## src/rtl/calc_pkg.sv

```systemverilog
// Shared definitions for the calculator core: key codes, FSM states,
// operator encoding and small key-decode helpers.
package calc_pkg;

  localparam logic [3:0] KEY_ADD = 4'd10;
  localparam logic [3:0] KEY_MUL = 4'd11;
  localparam logic [3:0] KEY_SUB = 4'd12;
  localparam logic [3:0] KEY_ENT = 4'd13;
  localparam logic [3:0] KEY_BS  = 4'd14;
  localparam logic [3:0] KEY_CLR = 4'd15;

  localparam logic [3:0] BLANK = 4'hF;

  typedef enum logic [2:0] {
    ST_ENT_A = 3'd0,
    ST_ENT_B = 3'd1,
    ST_CALC  = 3'd2,
    ST_CONV  = 3'd3,
    ST_SHOW  = 3'd4
  } state_t;

  typedef enum logic [1:0] {
    OP_ADD = 2'd0,
    OP_MUL = 2'd1,
    OP_SUB = 2'd2
  } op_t;

  function automatic logic is_digit_key(input logic [3:0] k);
    return k <= 4'd9;
  endfunction

  function automatic logic is_op_key(input logic [3:0] k);
    return (k == KEY_ADD) || (k == KEY_MUL) || (k == KEY_SUB);
  endfunction

  function automatic op_t key_to_op(input logic [3:0] k);
    case (k)
      KEY_MUL: return OP_MUL;
      KEY_SUB: return OP_SUB;
      default: return OP_ADD;
    endcase
  endfunction

endpackage

```

## src/rtl/calc_if.sv

```systemverilog
// Key-in / display-out bundle between the key decoder, the calculator core
// and the display driver.
interface calc_if #(
  parameter int N_DIGITS = 2
) ();

  logic                    key_valid;
  logic [3:0]              key_code;
  logic [8*N_DIGITS-1:0]   disp_bcd;
  logic                    neg;
  logic                    busy;
  logic                    done;
  logic [2:0]              state;

  modport master (
    output key_valid, key_code,
    input  disp_bcd, neg, busy, done, state
  );

  modport slave (
    input  key_valid, key_code,
    output disp_bcd, neg, busy, done, state
  );

endinterface

```

## src/rtl/bin2bcd_seq.sv

```systemverilog
// Sequential double-dabble converter: RW steps, one bit per cycle.
// The start cycle already performs the first step (the BCD accumulator is
// zero then, so its add-3 pass is a no-op), and done pulses together with
// the last step, so bcd is valid while done is high.
module bin2bcd_seq #(
  parameter int RW = 14,
  parameter int ND = 4
) (
  input  logic            clk,
  input  logic            rst_n,
  input  logic            abort,
  input  logic            start,
  input  logic [RW-1:0]   bin,
  output logic [4*ND-1:0] bcd,
  output logic            done
);

  localparam int CW = $clog2(RW + 1);
  localparam int SW = 4*ND + RW;

  logic [RW-1:0] bin_sh;
  logic [CW-1:0] cnt;
  logic [SW-1:0] step_in;
  logic [SW-1:0] step_out;

  function automatic logic [SW-1:0] dabble(input logic [SW-1:0] v);
    logic [SW-1:0] t;
    t = v;
    for (int i = 0; i < ND; i++) begin
      if (t[RW+4*i +: 4] >= 4'd5)
        t[RW+4*i +: 4] = t[RW+4*i +: 4] + 4'd3;
    end
    return t << 1;
  endfunction

  assign step_in  = start ? {{(4*ND){1'b0}}, bin} : {bcd, bin_sh};
  assign step_out = dabble(step_in);

  // Step counter and done pulse; abort (clear key) kills a conversion.
  always_ff @(posedge clk) begin
    if (!rst_n || abort) begin
      cnt  <= '0;
      done <= 1'b0;
    end else begin
      done <= 1'b0;
      if (start) begin
        cnt <= CW'(RW - 1);
      end else if (cnt != '0) begin
        cnt <= cnt - CW'(1);
        if (cnt == CW'(1))
          done <= 1'b1;
      end
    end
  end

  // Shift/add-3 datapath, advanced on every active conversion cycle.
  always_ff @(posedge clk) begin
    if (start || cnt != '0)
      {bcd, bin_sh} <= step_out;
  end

endmodule

```

## src/rtl/calc_core.sv

```systemverilog
// Calculator core: collects operand A, operator and operand B from key
// codes, computes add/sub in one cycle or multiply by shift-add, converts
// the binary result to BCD sequentially and drives the digit display.
module calc_core
  import calc_pkg::*;
#(
  parameter int N_DIGITS = 2
) (
  input  logic clk,
  input  logic rst_n,
  calc_if.slave bus
);

  localparam int AW = $clog2(10**N_DIGITS);
  localparam int RW = 2*AW;
  localparam int ND = 2*N_DIGITS;
  localparam int CW = $clog2(N_DIGITS + 1);
  localparam int MW = $clog2(AW);
  localparam logic [RW-1:0] CHAIN_LIM = RW'(10**N_DIGITS);

  state_t          st;
  op_t             op;
  logic [AW-1:0]   a;
  logic [AW-1:0]   b;
  logic [CW-1:0]   cnt_a;
  logic [CW-1:0]   cnt_b;
  logic [RW-1:0]   result;
  logic [RW-1:0]   mcand;
  logic [AW-1:0]   mplier;
  logic [MW-1:0]   mstep;
  logic            conv_start;
  logic            neg_q;
  logic            busy_q;
  logic            done_q;
  logic [4*ND-1:0] show_disp;
  logic [4*ND-1:0] conv_bcd;
  logic            conv_done;
  logic            clr_key;

  // Append one decimal digit; callers guarantee the result fits AW bits.
  function automatic logic [AW-1:0] push_digit(input logic [AW-1:0] v,
                                               input logic [3:0]    d);
    return AW'(({4'd0, v} * (AW+4)'(10)) + (AW+4)'(d));
  endfunction

  function automatic logic [AW-1:0] drop_digit(input logic [AW-1:0] v);
    return v / AW'(10);
  endfunction

  // Number of significant decimal digits of a value below 10**N_DIGITS
  // (zero counts as one digit).
  function automatic logic [CW-1:0] sig_digits(input logic [RW-1:0] r);
    logic [CW-1:0] c;
    c = CW'(1);
    for (int k = 1; k < N_DIGITS; k++) begin
      if (r >= RW'(10**k))
        c = CW'(k + 1);
    end
    return c;
  endfunction

  // Combinational double-dabble for the operand shown during entry.
  function automatic logic [4*N_DIGITS-1:0] opnd_bcd(input logic [AW-1:0] v);
    logic [4*N_DIGITS+AW-1:0] t;
    t = {{(4*N_DIGITS){1'b0}}, v};
    for (int s = 0; s < AW; s++) begin
      for (int i = 0; i < N_DIGITS; i++) begin
        if (t[AW+4*i +: 4] >= 4'd5)
          t[AW+4*i +: 4] = t[AW+4*i +: 4] + 4'd3;
      end
      t = t << 1;
    end
    return t[AW +: 4*N_DIGITS];
  endfunction

  // Right-aligned operand: only the typed digit positions are lit, and an
  // empty operand still shows a single 0.
  function automatic logic [4*ND-1:0] opnd_disp(input logic [AW-1:0] v,
                                                input logic [CW-1:0] c);
    logic [4*N_DIGITS-1:0] dig;
    logic [4*ND-1:0]       r;
    dig = opnd_bcd(v);
    r   = {ND{BLANK}};
    for (int i = 0; i < N_DIGITS; i++) begin
      if (i == 0 || i < int'(c))
        r[4*i +: 4] = dig[4*i +: 4];
    end
    return r;
  endfunction

  // Blank leading zeros of the result, always keeping the last digit.
  function automatic logic [4*ND-1:0] blank_lead(input logic [4*ND-1:0] d);
    logic [4*ND-1:0] r;
    logic            lead;
    r    = d;
    lead = 1'b1;
    for (int i = ND - 1; i >= 1; i--) begin
      if (lead && d[4*i +: 4] == 4'd0)
        r[4*i +: 4] = BLANK;
      else
        lead = 1'b0;
    end
    return r;
  endfunction

  assign clr_key = bus.key_valid && (bus.key_code == KEY_CLR);

  bin2bcd_seq #(
    .RW (RW),
    .ND (ND)
  ) u_conv (
    .clk   (clk),
    .rst_n (rst_n),
    .abort (clr_key),
    .start (conv_start),
    .bin   (result),
    .bcd   (conv_bcd),
    .done  (conv_done)
  );

  // Main FSM: key entry, arithmetic, conversion hand-off and result display.
  always_ff @(posedge clk) begin
    if (!rst_n || clr_key) begin
      st         <= ST_ENT_A;
      op         <= OP_ADD;
      a          <= '0;
      b          <= '0;
      cnt_a      <= '0;
      cnt_b      <= '0;
      result     <= '0;
      mstep      <= '0;
      conv_start <= 1'b0;
      neg_q      <= 1'b0;
      busy_q     <= 1'b0;
      done_q     <= 1'b0;
    end else begin
      done_q     <= 1'b0;
      conv_start <= 1'b0;
      case (st)
        ST_ENT_A: begin
          if (bus.key_valid) begin
            if (is_digit_key(bus.key_code)) begin
              if (cnt_a != CW'(N_DIGITS)) begin
                a     <= push_digit(a, bus.key_code);
                cnt_a <= cnt_a + CW'(1);
              end
            end else if (bus.key_code == KEY_BS) begin
              if (cnt_a != '0) begin
                a     <= drop_digit(a);
                cnt_a <= cnt_a - CW'(1);
              end
            end else if (is_op_key(bus.key_code)) begin
              op    <= key_to_op(bus.key_code);
              b     <= '0;
              cnt_b <= '0;
              st    <= ST_ENT_B;
            end
          end
        end
        ST_ENT_B: begin
          if (bus.key_valid) begin
            if (is_digit_key(bus.key_code)) begin
              if (cnt_b != CW'(N_DIGITS)) begin
                b     <= push_digit(b, bus.key_code);
                cnt_b <= cnt_b + CW'(1);
              end
            end else if (bus.key_code == KEY_BS) begin
              if (cnt_b != '0) begin
                b     <= drop_digit(b);
                cnt_b <= cnt_b - CW'(1);
              end
            end else if (is_op_key(bus.key_code)) begin
              op <= key_to_op(bus.key_code);
            end else if (bus.key_code == KEY_ENT) begin
              result <= '0;
              mcand  <= RW'(a);
              mplier <= b;
              mstep  <= '0;
              busy_q <= 1'b1;
              st     <= ST_CALC;
            end
          end
        end
        ST_CALC: begin
          case (op)
            OP_SUB: begin
              if (a >= b) begin
                result <= RW'(a - b);
                neg_q  <= 1'b0;
              end else begin
                result <= RW'(b - a);
                neg_q  <= 1'b1;
              end
              conv_start <= 1'b1;
              st         <= ST_CONV;
            end
            OP_MUL: begin
              if (mplier[0])
                result <= result + mcand;
              mcand  <= mcand << 1;
              mplier <= mplier >> 1;
              mstep  <= mstep + MW'(1);
              if (mstep == MW'(AW - 1)) begin
                conv_start <= 1'b1;
                st         <= ST_CONV;
              end
            end
            default: begin
              result     <= RW'(a) + RW'(b);
              neg_q      <= 1'b0;
              conv_start <= 1'b1;
              st         <= ST_CONV;
            end
          endcase
        end
        ST_CONV: begin
          if (conv_done) begin
            show_disp <= blank_lead(conv_bcd);
            busy_q    <= 1'b0;
            done_q    <= 1'b1;
            st        <= ST_SHOW;
          end
        end
        ST_SHOW: begin
          if (bus.key_valid) begin
            if (is_digit_key(bus.key_code)) begin
              a     <= AW'(bus.key_code);
              cnt_a <= CW'(1);
              neg_q <= 1'b0;
              st    <= ST_ENT_A;
            end else if (is_op_key(bus.key_code) && !neg_q &&
                         result < CHAIN_LIM) begin
              a     <= AW'(result);
              cnt_a <= sig_digits(result);
              op    <= key_to_op(bus.key_code);
              b     <= '0;
              cnt_b <= '0;
              st    <= ST_ENT_B;
            end
          end
        end
        default: st <= ST_ENT_A;
      endcase
    end
  end

  // Display source: live operand during entry, B held through CALC/CONV,
  // latched converted result in SHOW.
  always_comb begin
    bus.disp_bcd = opnd_disp(b, cnt_b);
    if (st == ST_SHOW)
      bus.disp_bcd = show_disp;
    else if (st == ST_ENT_A)
      bus.disp_bcd = opnd_disp(a, cnt_a);
  end

  assign bus.neg   = neg_q;
  assign bus.busy  = busy_q;
  assign bus.done  = done_q;
  assign bus.state = st;

endmodule

```

## src/flat_wrapper.sv

```systemverilog
// flat-port wrapper written by rule: the top's interface ports become plain ports
module calc_core_flat import calc_pkg::*;
#(
  parameter int N_DIGITS = 2
)
  (clk, rst_n, bus_key_valid, bus_key_code, bus_disp_bcd, bus_neg, bus_busy, bus_done, bus_state);
  calc_if #(.N_DIGITS(N_DIGITS)) bus_i ();
  input  logic clk;
  input  logic rst_n;
  input wire logic [$bits(bus_i.key_valid)-1:0] bus_key_valid;
  input wire logic [$bits(bus_i.key_code)-1:0] bus_key_code;
  output wire logic [$bits(bus_i.disp_bcd)-1:0] bus_disp_bcd;
  output wire logic [$bits(bus_i.neg)-1:0] bus_neg;
  output wire logic [$bits(bus_i.busy)-1:0] bus_busy;
  output wire logic [$bits(bus_i.done)-1:0] bus_done;
  output wire logic [$bits(bus_i.state)-1:0] bus_state;
  assign bus_i.key_valid = bus_key_valid;
  assign bus_i.key_code = bus_key_code;
  assign bus_disp_bcd = bus_i.disp_bcd;
  assign bus_neg = bus_i.neg;
  assign bus_busy = bus_i.busy;
  assign bus_done = bus_i.done;
  assign bus_state = bus_i.state;
  calc_core #(.N_DIGITS(N_DIGITS)) u_core (.clk(clk), .rst_n(rst_n), .bus(bus_i));
endmodule
```

## config.mk

```make
export PLATFORM = asap7
export DESIGN_NAME = calc_core_flat
export DESIGN_NICKNAME = d
export VERILOG_FILES = /design/src/rtl/calc_pkg.sv /design/src/rtl/calc_if.sv /design/src/rtl/bin2bcd_seq.sv /design/src/rtl/calc_core.sv /design/src/flat_wrapper.sv
export SDC_FILE = /design/constraint.sdc
export NUM_CORES = 1
export LEC_CHECK = 0
export ABC_AREA = 1
export BUFFER_PORTS_ARGS = -buffer_cell BUFx4_ASAP7_75t_R
export CAP_MARGIN = 10
export CORE_MARGIN = 1.2
export CORE_UTILIZATION = 66
export CORNER = BC
export DETAILED_ROUTE_END_ITERATION = 10
export GPL_ROUTABILITY_DRIVEN = 0
export PLACE_DENSITY_LB_ADDON = 0.25
export REMOVE_ABC_BUFFERS = 1
export SYNTH_ARGS = -nofsm -noshare
export SYNTH_HDL_FRONTEND = slang
export SYNTH_HIERARCHICAL = 1
export SYNTH_MINIMUM_KEEP_SIZE = 0
export SYNTH_SLANG_ARGS = --single-unit
```

## constraint.sdc

```tcl
# times in ps, capacitances in fF
create_clock -name clk -period 600 [get_ports clk]
set_input_delay 60 -clock clk [delete_from_list [all_inputs] [get_ports clk]]
set_output_delay 60 -clock clk [all_outputs]
set_load 1 [all_outputs]
```

======== Word level (Yosys, flattened, before mapping) ========
Cells that the tools add are included.
storage, ports and cells
  register bits ........................... 115
  output and inout port bits .............. 22
  word-level logic and storage cells ...... 364
operators by class
  $add $sub $neg .......................... 38
  $mul .................................... 2
  div/mod/pow operators ................... 2
  $lt $le $gt $ge ......................... 32
  equal/unequal tests ..................... 45
  muxes and demuxes ....................... 177
  bitwise operators ....................... 4
  reduce and logical (&&, ||, !) cells .... 40
operators with widths
  cell                                                               count
  2-to-1 mux 14 bit                                                  13
  2-to-1 mux 7 bit                                                   26
  2-to-1 mux 3 bit                                                   42
  2-to-1 mux 4 bit                                                   29
  greater-or-equal comparator 4 x 3 -> 1 bit, second input constant  23
  one-hot mux 14 bit (2 select lines)                                3
  2-to-1 mux 2 bit                                                   28
  adder 4 x 2 -> 4 bit, second input constant                        13
  adder 3 x 2 -> 3 bit, second input constant                        10
  2-to-1 mux 30 bit                                                  1
  != test 2 bit, second input constant                               15
  one-hot mux 7 bit (2 select lines)                                 2
  AND reduction 7 bit                                                4
  equality test 4 bit, second input constant                         6
  2-to-1 mux 1 bit                                                   21
  one-hot mux 7 bit (3 select lines)                                 1
  2-to-1 mux 16 bit                                                  1
  AND reduction 8 bit                                                2
  nonzero test 2 bit                                                 8
  subtractor 7 x 7 -> 8 bit                                          2
  != test 3 x 1 -> 1 bit, second input constant                      5
  one-hot mux 3 bit (5 select lines)                                 1
  adder 14 bit                                                       1
  adder 7 x 4 -> 7 bit                                               2
  other kinds (41)                                                   81

======== Depth between registers and ports, before layout ========
Gate-level depths: netlist of run 1.
  depth after elaboration ................. 25
  depth in mapped cells ................... 15
  depth with buffers taken out ............ 15

======== Cells and area by module ========
Netlist of run 1, hierarchy kept.
modules (own cells, without submodules)
  module       instances  cells each  area an instance (um^2)  seq. area each (um^2)
  calc_core    1          905         101.418                  23.620
  bin2bcd_seq  1          233         28.781                   9.914

======== Least setup slack after synthesis of run 1 ========
No wires, ideal clock.
  kind .................................... reg2reg
  from .................................... register u_core.a[1]
  to ...................................... register u_core.result[7]
  setup time .............................. 11.6 ps
  arrival ................................. 304.4 ps
  data required time ...................... 588.4 ps
  slack ................................... 283.9 ps
  stages on the path, launching flop included .. 16
  path buffers ............................ 1
  period minus slack after synthesis ...... 316.1 ps
  cell sequence ........................... DFFHQNx1 -> BUFx2 -> XOR2x2 -> AND3x1 -> INVx1 -> OA21x2 -> FAx1 -> INVx1 -> FAx1 -> MAJx2 -> MAJx2 -> AO21x1 -> OA211x2 -> AO21x1 -> NAND2x1 -> AOI21x1
on the way
  cells in the longest elaborated chain, start to end .. 4
ends and longest elaborated chain
  item                                               RTL line          RTL
  start: declaration                                 calc_core.sv:23   logic [AW-1:0] a;
  start signal: assignment                           calc_core.sv:144  a <= push_digit(a, bus.key_code);
  start signal: assignment                           calc_core.sv:149  a <= drop_digit(a);
  start signal: assignment                           calc_core.sv:227  a <= AW'(bus.key_code);
  subtractor 7 x 7 -> 8 bit (tied with other cells)  calc_core.sv:191  result <= RW'(b - a);
  2-to-1 mux 14 bit                                  calc_core.sv:187  if (a >= b) begin
  one-hot mux 14 bit (2 select lines) (*)            calc_core.sv:185  case (op)
  one-hot mux 14 bit (2 select lines) (*)            calc_core.sv:139  case (st)
  end signal: assignment                             calc_core.sv:188  result <= RW'(a - b);
  end signal: assignment                             calc_core.sv:191
  end signal: assignment                             calc_core.sv:199  result <= result + mcand;
  end: declaration                                   calc_core.sv:27   logic [RW-1:0] result;
Mark *: on every way between the ends. The rest lies on a longest branch, timed or not.
A chain may end at the register's enable or synchronous reset.

======== Worst setup path after layout of run 1 ========
  from .................................... register u_core.b[3]
  to ...................................... output port bus_disp_bcd[1]
on the way
  cells in the longest elaborated chain, start to end .. 8
ends and longest elaborated chain
  item                                                                                       RTL line                          RTL
  start: declaration                                                                         calc_core.sv:24                   logic [AW-1:0] b;
  start signal: assignment                                                                   calc_core.sv:164                  b <= push_digit(b, bus.key_code);
  start signal: assignment                                                                   calc_core.sv:169                  b <= drop_digit(b);
  adder 4 x 2 -> 4 bit / greater-or-equal comparator 4 x 3 -> 1 bit (equally long branches)  calc_core.sv:69, calc_core.sv:68
  2-to-1 mux 4 bit (*)                                                                       calc_core.sv:68                   if (t[AW+4*i +: 4] >= 4'd5)
  adder 4 x 2 -> 4 bit / greater-or-equal comparator 4 x 3 -> 1 bit (equally long branches)  calc_core.sv:69, calc_core.sv:68
  2-to-1 mux 4 bit (*)                                                                       calc_core.sv:68
  greater-or-equal comparator 4 x 3 -> 1 bit (*)                                             calc_core.sv:68
  2-to-1 mux 4 bit (*)                                                                       calc_core.sv:68
  2-to-1 mux 8 bit (*)                                                                       calc_core.sv:253                  else if (st == ST_ENT_A)
  2-to-1 mux 16 bit (*)                                                                      calc_core.sv:251                  if (st == ST_SHOW)
  end: declaration                                                                           flat_wrapper.sv:12                output wire logic [$bits(bus_i.disp_bcd)-1:0] bus_disp_bcd;
Marked as above.

==> qor.txt, run 1 <==
outcome: finished, final reports clean
Slew @ Worst Pin: 165 ps
worst r2r dst: u_core/b[1]
Stages on worst setup path: 12
Critical Path RT: 540 ps
die footprint: 270 um^2
CTS tree: built
upper clock frequency limit: 2310 MHz
CTS resizes: 0
Syn Inst Count: 1138
sequential share of the synthesized area: 25.8%
Final period util: 72.2%
fin. max-slew vios: 0
max cap viols: 0
synth unique cells: 44
Setup TNS: 0 ps
kind of critical path: register to primary output
dpl hpwl: 1.95 mm
R2R Setup Slk: 192 ps
Hold Vio Cnt, Final: 0
IO buf count: 28
Slew HR: 48.5%
DRC: 0
Starting Density: 67.6%
Worst-Skew Late Latency: 62 ps
Num CTS Buffers: 17
Worst Reg-to-Reg Cells: 9
post-synthesis register bit count: 115
# IOs: 29
TritonCTS Sinks: 115
Synth Cell Area: 130 um^2
DR iter-0 viols: 214
Worst Hold Class: input port to register
Peak supply drop: 0.00316 V
CP Launch Type: register
Ys Warns: 34
cells along the critical path: INVx2, AOI21x1, OAI21x1, XOR2x2, NAND2x2, AOI21x1, NOR2x1, OAI21x1, NOR2x1, OAI21x1, AOI21x1, BUFx4
ANT nets after route: 0
Fillers: 1007
largest net degree at the start of global routing: 46
Cell Count, Final, Fillers Out: 1253
Arr. time, crit path: 373 ps
Final Critical Period: 433 ps
hold_sp: rst_n
clk buf depth: 2
final net count: 1161
max incr delay on CP: 73 ps
WL/cell: 2.06 um
Tot GR Track Use: 11.9%
PD cells: 10200 nW/um^2
hold bufs inserted after CTS: 0
gr ovfl total: 0
average vias per placed instance: 7.54
delay-heaviest family, CP: compound AO/OA/AOI/OAI gates
crit path max fanout: 9
RSZ-0062 raised after global routing: no
P_leak: 93.6 nW
Endpoint, Worst Hold: u_core/u_conv/done
Post-CTS Setup Inserts: 0
setup violators final: 0
Clock Pin Slew Worst Setup and Hold Paths: 11 ps
htree depth: 4
Worst path slowest cell: DFFHQNx1
Die Span X: 16.4 um
Inst Count DP: 1221
drt pass-1 iters: 4
fraction of layout cells with a size suffix above 1: 24.2%
Die H: 16.4 um
Root Buffer: BUFx4
crit end category: primary output
Vias: 9443
first-pass GRT wire length: 4.13 mm
# diodes: 0
synthesis-to-finish area growth: 5.52%
clk_skew: 3.99 ps
reg2reg start: u_core/bus.state[2]
Row Count: 51
synthesized area per cell: 0.114 um^2
WP buf/inv: 2
vias in the first global route: 8565
Cells on Worst Hold Path: 3
Core Box Area: 193 um^2
DRT Wirelength: 2.58 mm
how the worst max path moves through the flow:
| stage | slack [ps] | startpoint | endpoint |
|---|---|---|---|
| 5_1_grt | 152 | u_core/b[3] | bus_disp_bcd[1] |
| 4_1_cts | 168 | u_core/b[3] | bus_disp_bcd[1] |
| 6_report | 167 | u_core/b[3] | bus_disp_bcd[1] |
| 3_5_place_dp | 196 | u_core/bus.state[2] | u_core/b[1] |
| 2_1_floorplan | 237 | u_core/bus.state[2] | u_core/b[1] |
| 3_3_place_gp | 201 | u_core/bus.state[2] | u_core/b[1] |
final cells by class:
class | instances | area [um^2] | area share (%)
Timing Repair Buffer | 30 | 3.03 | 2.21
Sequential cell | 115 | 33.5 | 24.4
Tap cell | 102 | 2.97 | 2.16
Clock inverter | 11 | 1.52 | 1.10
Clock buffer | 21 | 4.18 | 3.05
Multi-Input combinational cell | 785 | 83.3 | 60.6
Inverter | 189 | 8.86 | 6.45
layer usage:
layer  wire, um  track usage [%]
M2          991             28.2
M7            0                0
M5           34             2.04
M3         1280             24.2
M4          275             3.05
M6            0                0
cell usage in the layout, fill, tap and decap left out, types with 4 or more instances in the layout:
| cell | count |
|---|---|
| AND2x2 | 34 |
| OA211x2 | 13 |
| INVx2 | 18 |
| AO22x1 | 9 |
| AO21x2 | 13 |
| AO21x1 | 105 |
| FAx1 | 16 |
| OA21x2 | 64 |
| AND3x1 | 50 |
| AOI22x1 | 5 |
| XNOR2x2 | 12 |
| NAND2x1 | 95 |
| NAND2x2 | 11 |
| BUFx10 | 16 |
| AOI21x1 | 62 |
| OR4x1 | 8 |
| XOR2x2 | 33 |
| AO221x1 | 4 |
| NAND3x1 | 4 |
| MAJx2 | 6 |
| AND4x1 | 7 |
| AOI211x1 | 7 |
| OAI22x1 | 7 |
| INVx3 | 5 |
| OAI21x1 | 66 |
| DFFHQNx1 | 115 |
| INVx5 | 5 |
| BUFx4 | 29 |
| NOR2x1 | 133 |
| AO32x1 | 7 |
| INVx1 | 164 |
per-stage QoR:
step | power [mW] | instance area [um^2] | setup slack [ps] | util (%) | hold WS, ps
detailed placement | 1.05 | 132 | 196 | 68.4 | 37.7
finish | 1.40 | 137 | 167 | 71.3 | 28.9
CTS | 1.40 | 137 | 168 | 71.3 | 26.9
floorplan | 0.987 | 126 | 237 | - | 36.6
global placement | 1.05 | 132 | 201 | 68.4 | 37.3
global route | 1.44 | 137 | 152 | 71.3 | 27.8
sequential cells by signal, summed over array words and instances (netlist names):
name                  count
u_core/bus.state          3
u_core/u_conv/done        1
u_core/show_disp         16
u_core/cnt_a              2
u_core/a                  7
u_core/u_conv/cnt         4
u_core/bus.done           1
u_core/bus.busy           1
u_core/cnt_b              2
u_core/bus.neg            1
u_core/b                  7
u_core/u_conv/bcd        16
u_core/mstep              3
u_core/op                 2
u_core/mcand             14
u_core/mplier             7
u_core/u_conv/bin_sh     13
u_core/result            14
u_core/conv_start         1
cell families after synthesis:
kind of cell | Yosys count | synth area share, %
compound gates | 364 | 30.3
xor+xnor | 45 | 5.54
fa+ha+maj | 22 | 3.11
buf+inv | 238 | 10.3
flops | 115 | 25.8
simple gates | 354 | 25.0
tightest hold or removal path, cell delays in order:
cell	delay (ps)
BUFx4	16
AND3x1	13
AND4x1	12
power breakdown:
part / internal, mW / total [mW] / switching (mW)
sequential: 0.388 / 0.457 / 0.0694
clock: 0.208 / 0.351 / 0.143
combinational: 0.257 / 0.594 / 0.337
cell usage after synthesis, drive strengths merged:
cell type | number | area share, %
AO211 | 1 | 0.18
OR2 | 2 | 0.13
AO32 | 7 | 0.63
OR3 | 2 | 0.13
AOI21 | 62 | 5.6
FA | 16 | 2.5
AOI221 | 1 | 0.16
OA211 | 13 | 1.2
OR4 | 8 | 0.63
OAI22 | 7 | 0.78
MAJ | 6 | 0.60
AO21 | 118 | 8.1
AO22 | 9 | 0.91
AND2 | 36 | 2.5
OAI21 | 66 | 5.9
NAND2 | 106 | 7.6
OR5 | 2 | 0.18
AND5 | 1 | 0.090
OA21 | 64 | 5.0
BUF | 49 | 3.5
AO221 | 4 | 0.45
AOI211 | 7 | 0.94
AND3 | 50 | 3.4
AND4 | 7 | 0.55
AOI22 | 5 | 0.56
INV | 189 | 6.8
NOR3 | 2 | 0.25
XNOR2 | 12 | 1.5
DFFHQN | 115 | 26
XOR2 | 33 | 4.1
NOR2 | 134 | 9.0
NAND3 | 4 | 0.49
(Power assumes the default switching activity.)
==> run 2, diff against run 1 <==
CORE_UTILIZATION = 63   (was 66)
clock period = 420 ps   (was 600 ps; I/O delays follow)
==> qor.txt, run 2 (synthesis results as in run 1) <==
Row Count: 52
Clock Pin Slew Worst Setup and Hold Paths: 11 ps
WL/cell: 2.08 um
DRC: 0
upper clock frequency limit: 2500 MHz
Worst Hold Class: input port to register
average vias per placed instance: 7.50
CTS tree: built
Hold Vio Cnt, Final: 0
Starting Density: 64.8%
Power Total: 2.08 mW
TritonCTS Sinks: 115
Core Box Area: 201 um^2
clk_skew: 3.83 ps
DRT Wirelength: 2.63 mm
Die H: 16.8 um
Arr. time, crit path: 358 ps
commonest non-fill, non-tap cell in the layout: INVx1
Root Buffer: BUFx4
Pint: 1.30 mW
htree depth: 4
Final Critical Period: 400 ps
synthesis-to-finish area growth: 6.46%
Die Span X: 16.8 um
Comb power frac: 41.2%
crit end category: primary output
kind of critical path: register to primary output
P_leak: 95.6 nW
fraction of layout cells with a size suffix above 1: 24.8%
Switching Share: 37.4%
sequential share of power: 31.1%
Worst-Skew Late Latency: 62 ps
Vias: 9477
most frequent cells in the layout: 164 x INVx1, 133 x NOR2x1, 115 x DFFHQNx1
vias in the first global route: 8620
Post-CTS Setup Inserts: 0
Final Core Density: 69.0%
Final period util: 95.3%
Critical Path RT: 378 ps
Setup TNS: 0 ps
CP Launch Type: register
hold bufs inserted after CTS: 0
IO buf count: 28
# IOs: 29
ANT nets after route: 0
Peak supply drop: 0.00429 V
max cap viols: 0
DR iter-0 viols: 194
Num CTS Buffers: 17
RSZ-0062 raised after global routing: no
worst setup margin: 19.7 ps
Cell Count, Final, Fillers Out: 1263
fin. max-slew vios: 0
Slew HR: 49.4%
Inst Count DP: 1231
die footprint: 281 um^2
gr ovfl total: 0
CTS resizes: 0
Net Switching: 0.777 mW
power share of the clock group: 27.7%
drt pass-1 iters: 4
clk buf depth: 2
Tot GR Track Use: 11.4%
outcome: finished, final reports clean
setup violators final: 0
first-pass GRT wire length: 4.22 mm
pre-CTS setup slack: 86.8 ps
# diodes: 0
largest net degree at the start of global routing: 45
final net count: 1169
crit path max fanout: 9
Slew @ Worst Pin: 162 ps
PD cells: 15000 nW/um^2
dpl hpwl: 1.99 mm
==> run 2: worst max-delay path, cell delays in order, from the launching register on <==
cell and delay, ps:
DFFHQNx1 69, INVx4 14, NAND2x2 13, AOI21x1 10, OAI21x1 25, XOR2x2 38
NAND2x2 11, AOI21x1 19, NOR2x1 12, OAI21x1 27, NOR2x1 15, OAI21x1 12
AOI21x1 7, BUFx4 20
==> run 2: through the flow <==
stage	cell area [um^2]	hold WS [ps]
5_1_grt	139	8.03
6_report	139	10.3
2_1_floorplan	126	36.6
4_1_cts	139	8.88
3_5_place_dp	133	37.6
3_3_place_gp	133	37.3
==> run 2: metal layers <==
layer / up-vias / GRT usage (%) / routed length [um]
M7: - / 0 / 0
M6: 0 / 0.0444 / 0
M5: 0 / 2.14 / 37
M4: 42 / 2.94 / 278
M3: 570 / 23.5 / 1310
M2: 5161 / 26.8 / 1000
M1: 3704 / - / -
==> run 2: final timing paths <==
check | from | endpoint | slack, ps | cells past startpoint
worst min-delay path | rst_n | u_core/u_conv/done | 10 | 3
worst max-delay path | u_core/b[4] | bus_disp_bcd[1] | 20 | 13
worst min register to register | u_core/show_disp[15] | u_core/show_disp[15] | 38 | 1
worst max register to register | u_core/bus.state[2] | u_core/b[1] | 105 | 9
==> run 2: area by class of cell <==
type                            instances  area, um^2
Sequential cell                       115        33.5
Inverter                              189        8.86
Timing Repair Buffer                   38        3.79
Multi-Input combinational cell        785        83.3
Clock buffer                           26        5.53
Tap cell                              104        3.03
Fill cell                            1123        62.3
Clock inverter                          6       0.583
==> run 2: power by group through the flow <==
| stage | combinational, mW | clock (mW) | sequential [mW] |
|---|---|---|---|
| finish | 0.855 | 0.576 | 0.646 |
| global route | 0.895 | 0.592 | 0.651 |
| CTS | 0.853 | 0.578 | 0.646 |
| detailed placement | 0.849 | 0 | 0.658 |
| global placement | 0.844 | 0 | 0.657 |
| floorplan | 0.756 | 0 | 0.654 |
==> run 3, diff against run 2 <==
ABC_AREA = unset   (was 1)
ABC_CLOCK_PERIOD_IN_PS = 420   (was unset)
==> qor.txt, run 3 <==
outcome: finished, final reports clean
Worst path slowest cell: DFFHQNx1
Core Box Area: 202 um^2
hold_sp: rst_n
# IOs: 29
CTS tree: built
share of the synthesized area in the top cell type: 25.6%
Die H: 16.8 um
synth unique cells: 44
gr ovfl total: 0
Hold Vio Cnt, Final: 0
Design Area, Final: 140 um^2
# diodes: 0
Post-CTS Setup Inserts: 0
Critical Path RT: 378 ps
CTS resizes: 0
Fillers: 1076
max incr delay on CP: 77 ps
Root Buffer: BUFx4
cells along the critical path: INVx3, AND2x2, AO32x1, AO32x1, NOR2x1, XNOR2x2, AO32x1, OA21x2, BUFx4
leading post-synthesis cells by cell area: DFFHQNx1 26%, AO21x1 6.6%, NAND2x1 6.3%
M3 Usage GRT: 24.7%
Synth async-reset ratio: 0%
reg2reg start: u_core/mcand[0]
most frequent CP cell: AO32x1
clk buf depth: 2
RSZ-0062 raised after global routing: no
CP Launch Type: register
Final Critical Period: 392 ps
crit end category: primary output
Vias: 10000
Worst Reg-to-Reg Cells: 14
htree depth: 4
dpl hpwl: 1.98 mm
cell with the most instances after synthesis: INVx1
Starting Density: 65.0%
post-synthesis register bit count: 115
fin. max-slew vios: 0
Endpoint, Worst Hold: u_core/u_conv/cnt[2]
Slew HR: 48.0%
vias in the first global route: 8879
post-placement cell area: 133 um^2
PD cells: 15300 nW/um^2
upper clock frequency limit: 2550 MHz
synthesized area per cell: 0.117 um^2
sequential cell area: 33.5 um^2
kind of critical path: register to primary output
M2 Use GR: 28.2%
most frequent cells in the layout: 124 x INVx1, 115 x DFFHQNx1, 99 x AO21x1
Cells on Worst Hold Path: 3
DR iter-0 viols: 297
worst r2r dst: u_core/result[10]
Clock Pin Slew Worst Setup and Hold Paths: 12 ps
Die Span X: 16.8 um
M4 Track Usage GR: 2.37%
Synth top cells by count: 124 x INVx1, 115 x DFFHQNx1, 99 x AO21x1, 94 x NAND2x1, 72 x OA21x2
die footprint: 283 um^2
Slew @ Worst Pin: 166 ps
IO buf count: 28
R2R Setup Slk: 91 ps
pre-CTS setup slack: 92.2 ps
Num CTS Buffers: 17
final net count: 1138
synthesis-to-finish area growth: 6.54%
drt pass-1 iters: 4
first-pass GRT wire length: 4.44 mm
P_leak: 97.3 nW
setup violators final: 0
Setup TNS: 0 ps
Ys Warns: 34
TritonCTS Sinks: 115
max cap viols: 0
Top FF cell, synth: DFFHQNx1
Tot GR Track Use: 11.9%
Arr. time, crit path: 350 ps
ANT nets after route: 0
Row Count: 52
Peak supply drop: 0.00488 V
clk_skew: 4.64 ps
largest area contributor in the netlist: DFFHQNx1
crit path max fanout: 13
hold bufs inserted after CTS: 1
Syn Inst Count: 1123
Synth Cell Area: 131 um^2
commonest non-fill, non-tap cell in the layout: INVx1
sequential share of the synthesized area: 25.6%
Final period util: 93.4%
worst setup margin: 27.6 ps
area of the multi-input gates: 85.4 um^2
DRT Wirelength: 2.79 mm
average vias per placed instance: 8.12
fraction of layout cells with a size suffix above 1: 32.7%
global routing's busiest layer: M2
Worst-Skew Late Latency: 63 ps
largest net degree at the start of global routing: 38
Worst Hold Class: input port to register
WL/cell: 2.26 um
DRC: 0
run 3: cell count changes after synthesis, sizes merged, moves of 26 or more:
cell	delta
NOR2	-83
BUF	+29
INV	-60
OA211	+46
OAI21	-36
AOI21	-36
OR3	+54
OR2	+26
run 3: cells by family (layout without fill, tap and decap cells):
logic type / after synthesis / after routing / synth area share (%)
AOI/OAI and AO/OA: 357 / 357 / 30.1
buffers and inverters: 207 / 212 / 9.22
xor gates and xnor gates: 44 / 44 / 5.41
and+or+nand+nor: 365 / 365 / 25.3
DFF: 115 / 115 / 25.6
adders and majority gates: 35 / 35 / 4.40
run 3: power by group:
group,internal [mW],switching [mW]
sequential,0.597,0.126
combinational,0.444,0.401
clock,0.342,0.221
run 3: worst max path at each step:
stage          cells after the start           endpoint       startpoint
3_5_place_dp                      14  u_core/result[12]  u_core/mcand[0]
2_1_floorplan                      9    bus_disp_bcd[3]      u_core/b[3]
5_1_grt                            9    bus_disp_bcd[1]      u_core/a[5]
6_report                           9    bus_disp_bcd[1]      u_core/a[5]
4_1_cts                            9    bus_disp_bcd[1]      u_core/a[5]
3_3_place_gp                      14  u_core/result[12]  u_core/mcand[0]
run 3: per-layer routing:
layer / routed length [um] / part of all wire [%]
M2: 1030 / 37
M3: 1400 / 50
M4: 309 / 11
M5: 44 / 1.6
M6: 0 / 0
M7: 0 / 0
run 3: final cells by class:
type                       count  area share (%)
timing repair buffer          51            3.52
sequential                   115            24.0
tap                          104            2.17
inverter                     129            4.11
clock buffer                  21            3.37
clock inverter                11            1.62
multi-input combinational    801            61.2
run 3: per-stage QoR:
stage / power (mW) / instances / utilization, % / hold slack, ps
finish: 2.13 / 1232 / 69.2 / 13.1
global route: 2.19 / 1232 / 69.2 / 9.57
CTS: 2.13 / 1232 / 69.2 / 11.3
detailed placement: 1.57 / 1199 / 65.7 / 36.8
global placement: 1.56 / 1199 / 65.7 / 36.2
floorplan: 1.47 / 1045 / - / 35.3
run 3: critical path, delay by kind of cell, from the launching register on:
family          cells  cell delay [ps]
simple gates        2               46
buf+inv             2               41
flops               1               77
xor+xnor            1               29
compound gates      4               92
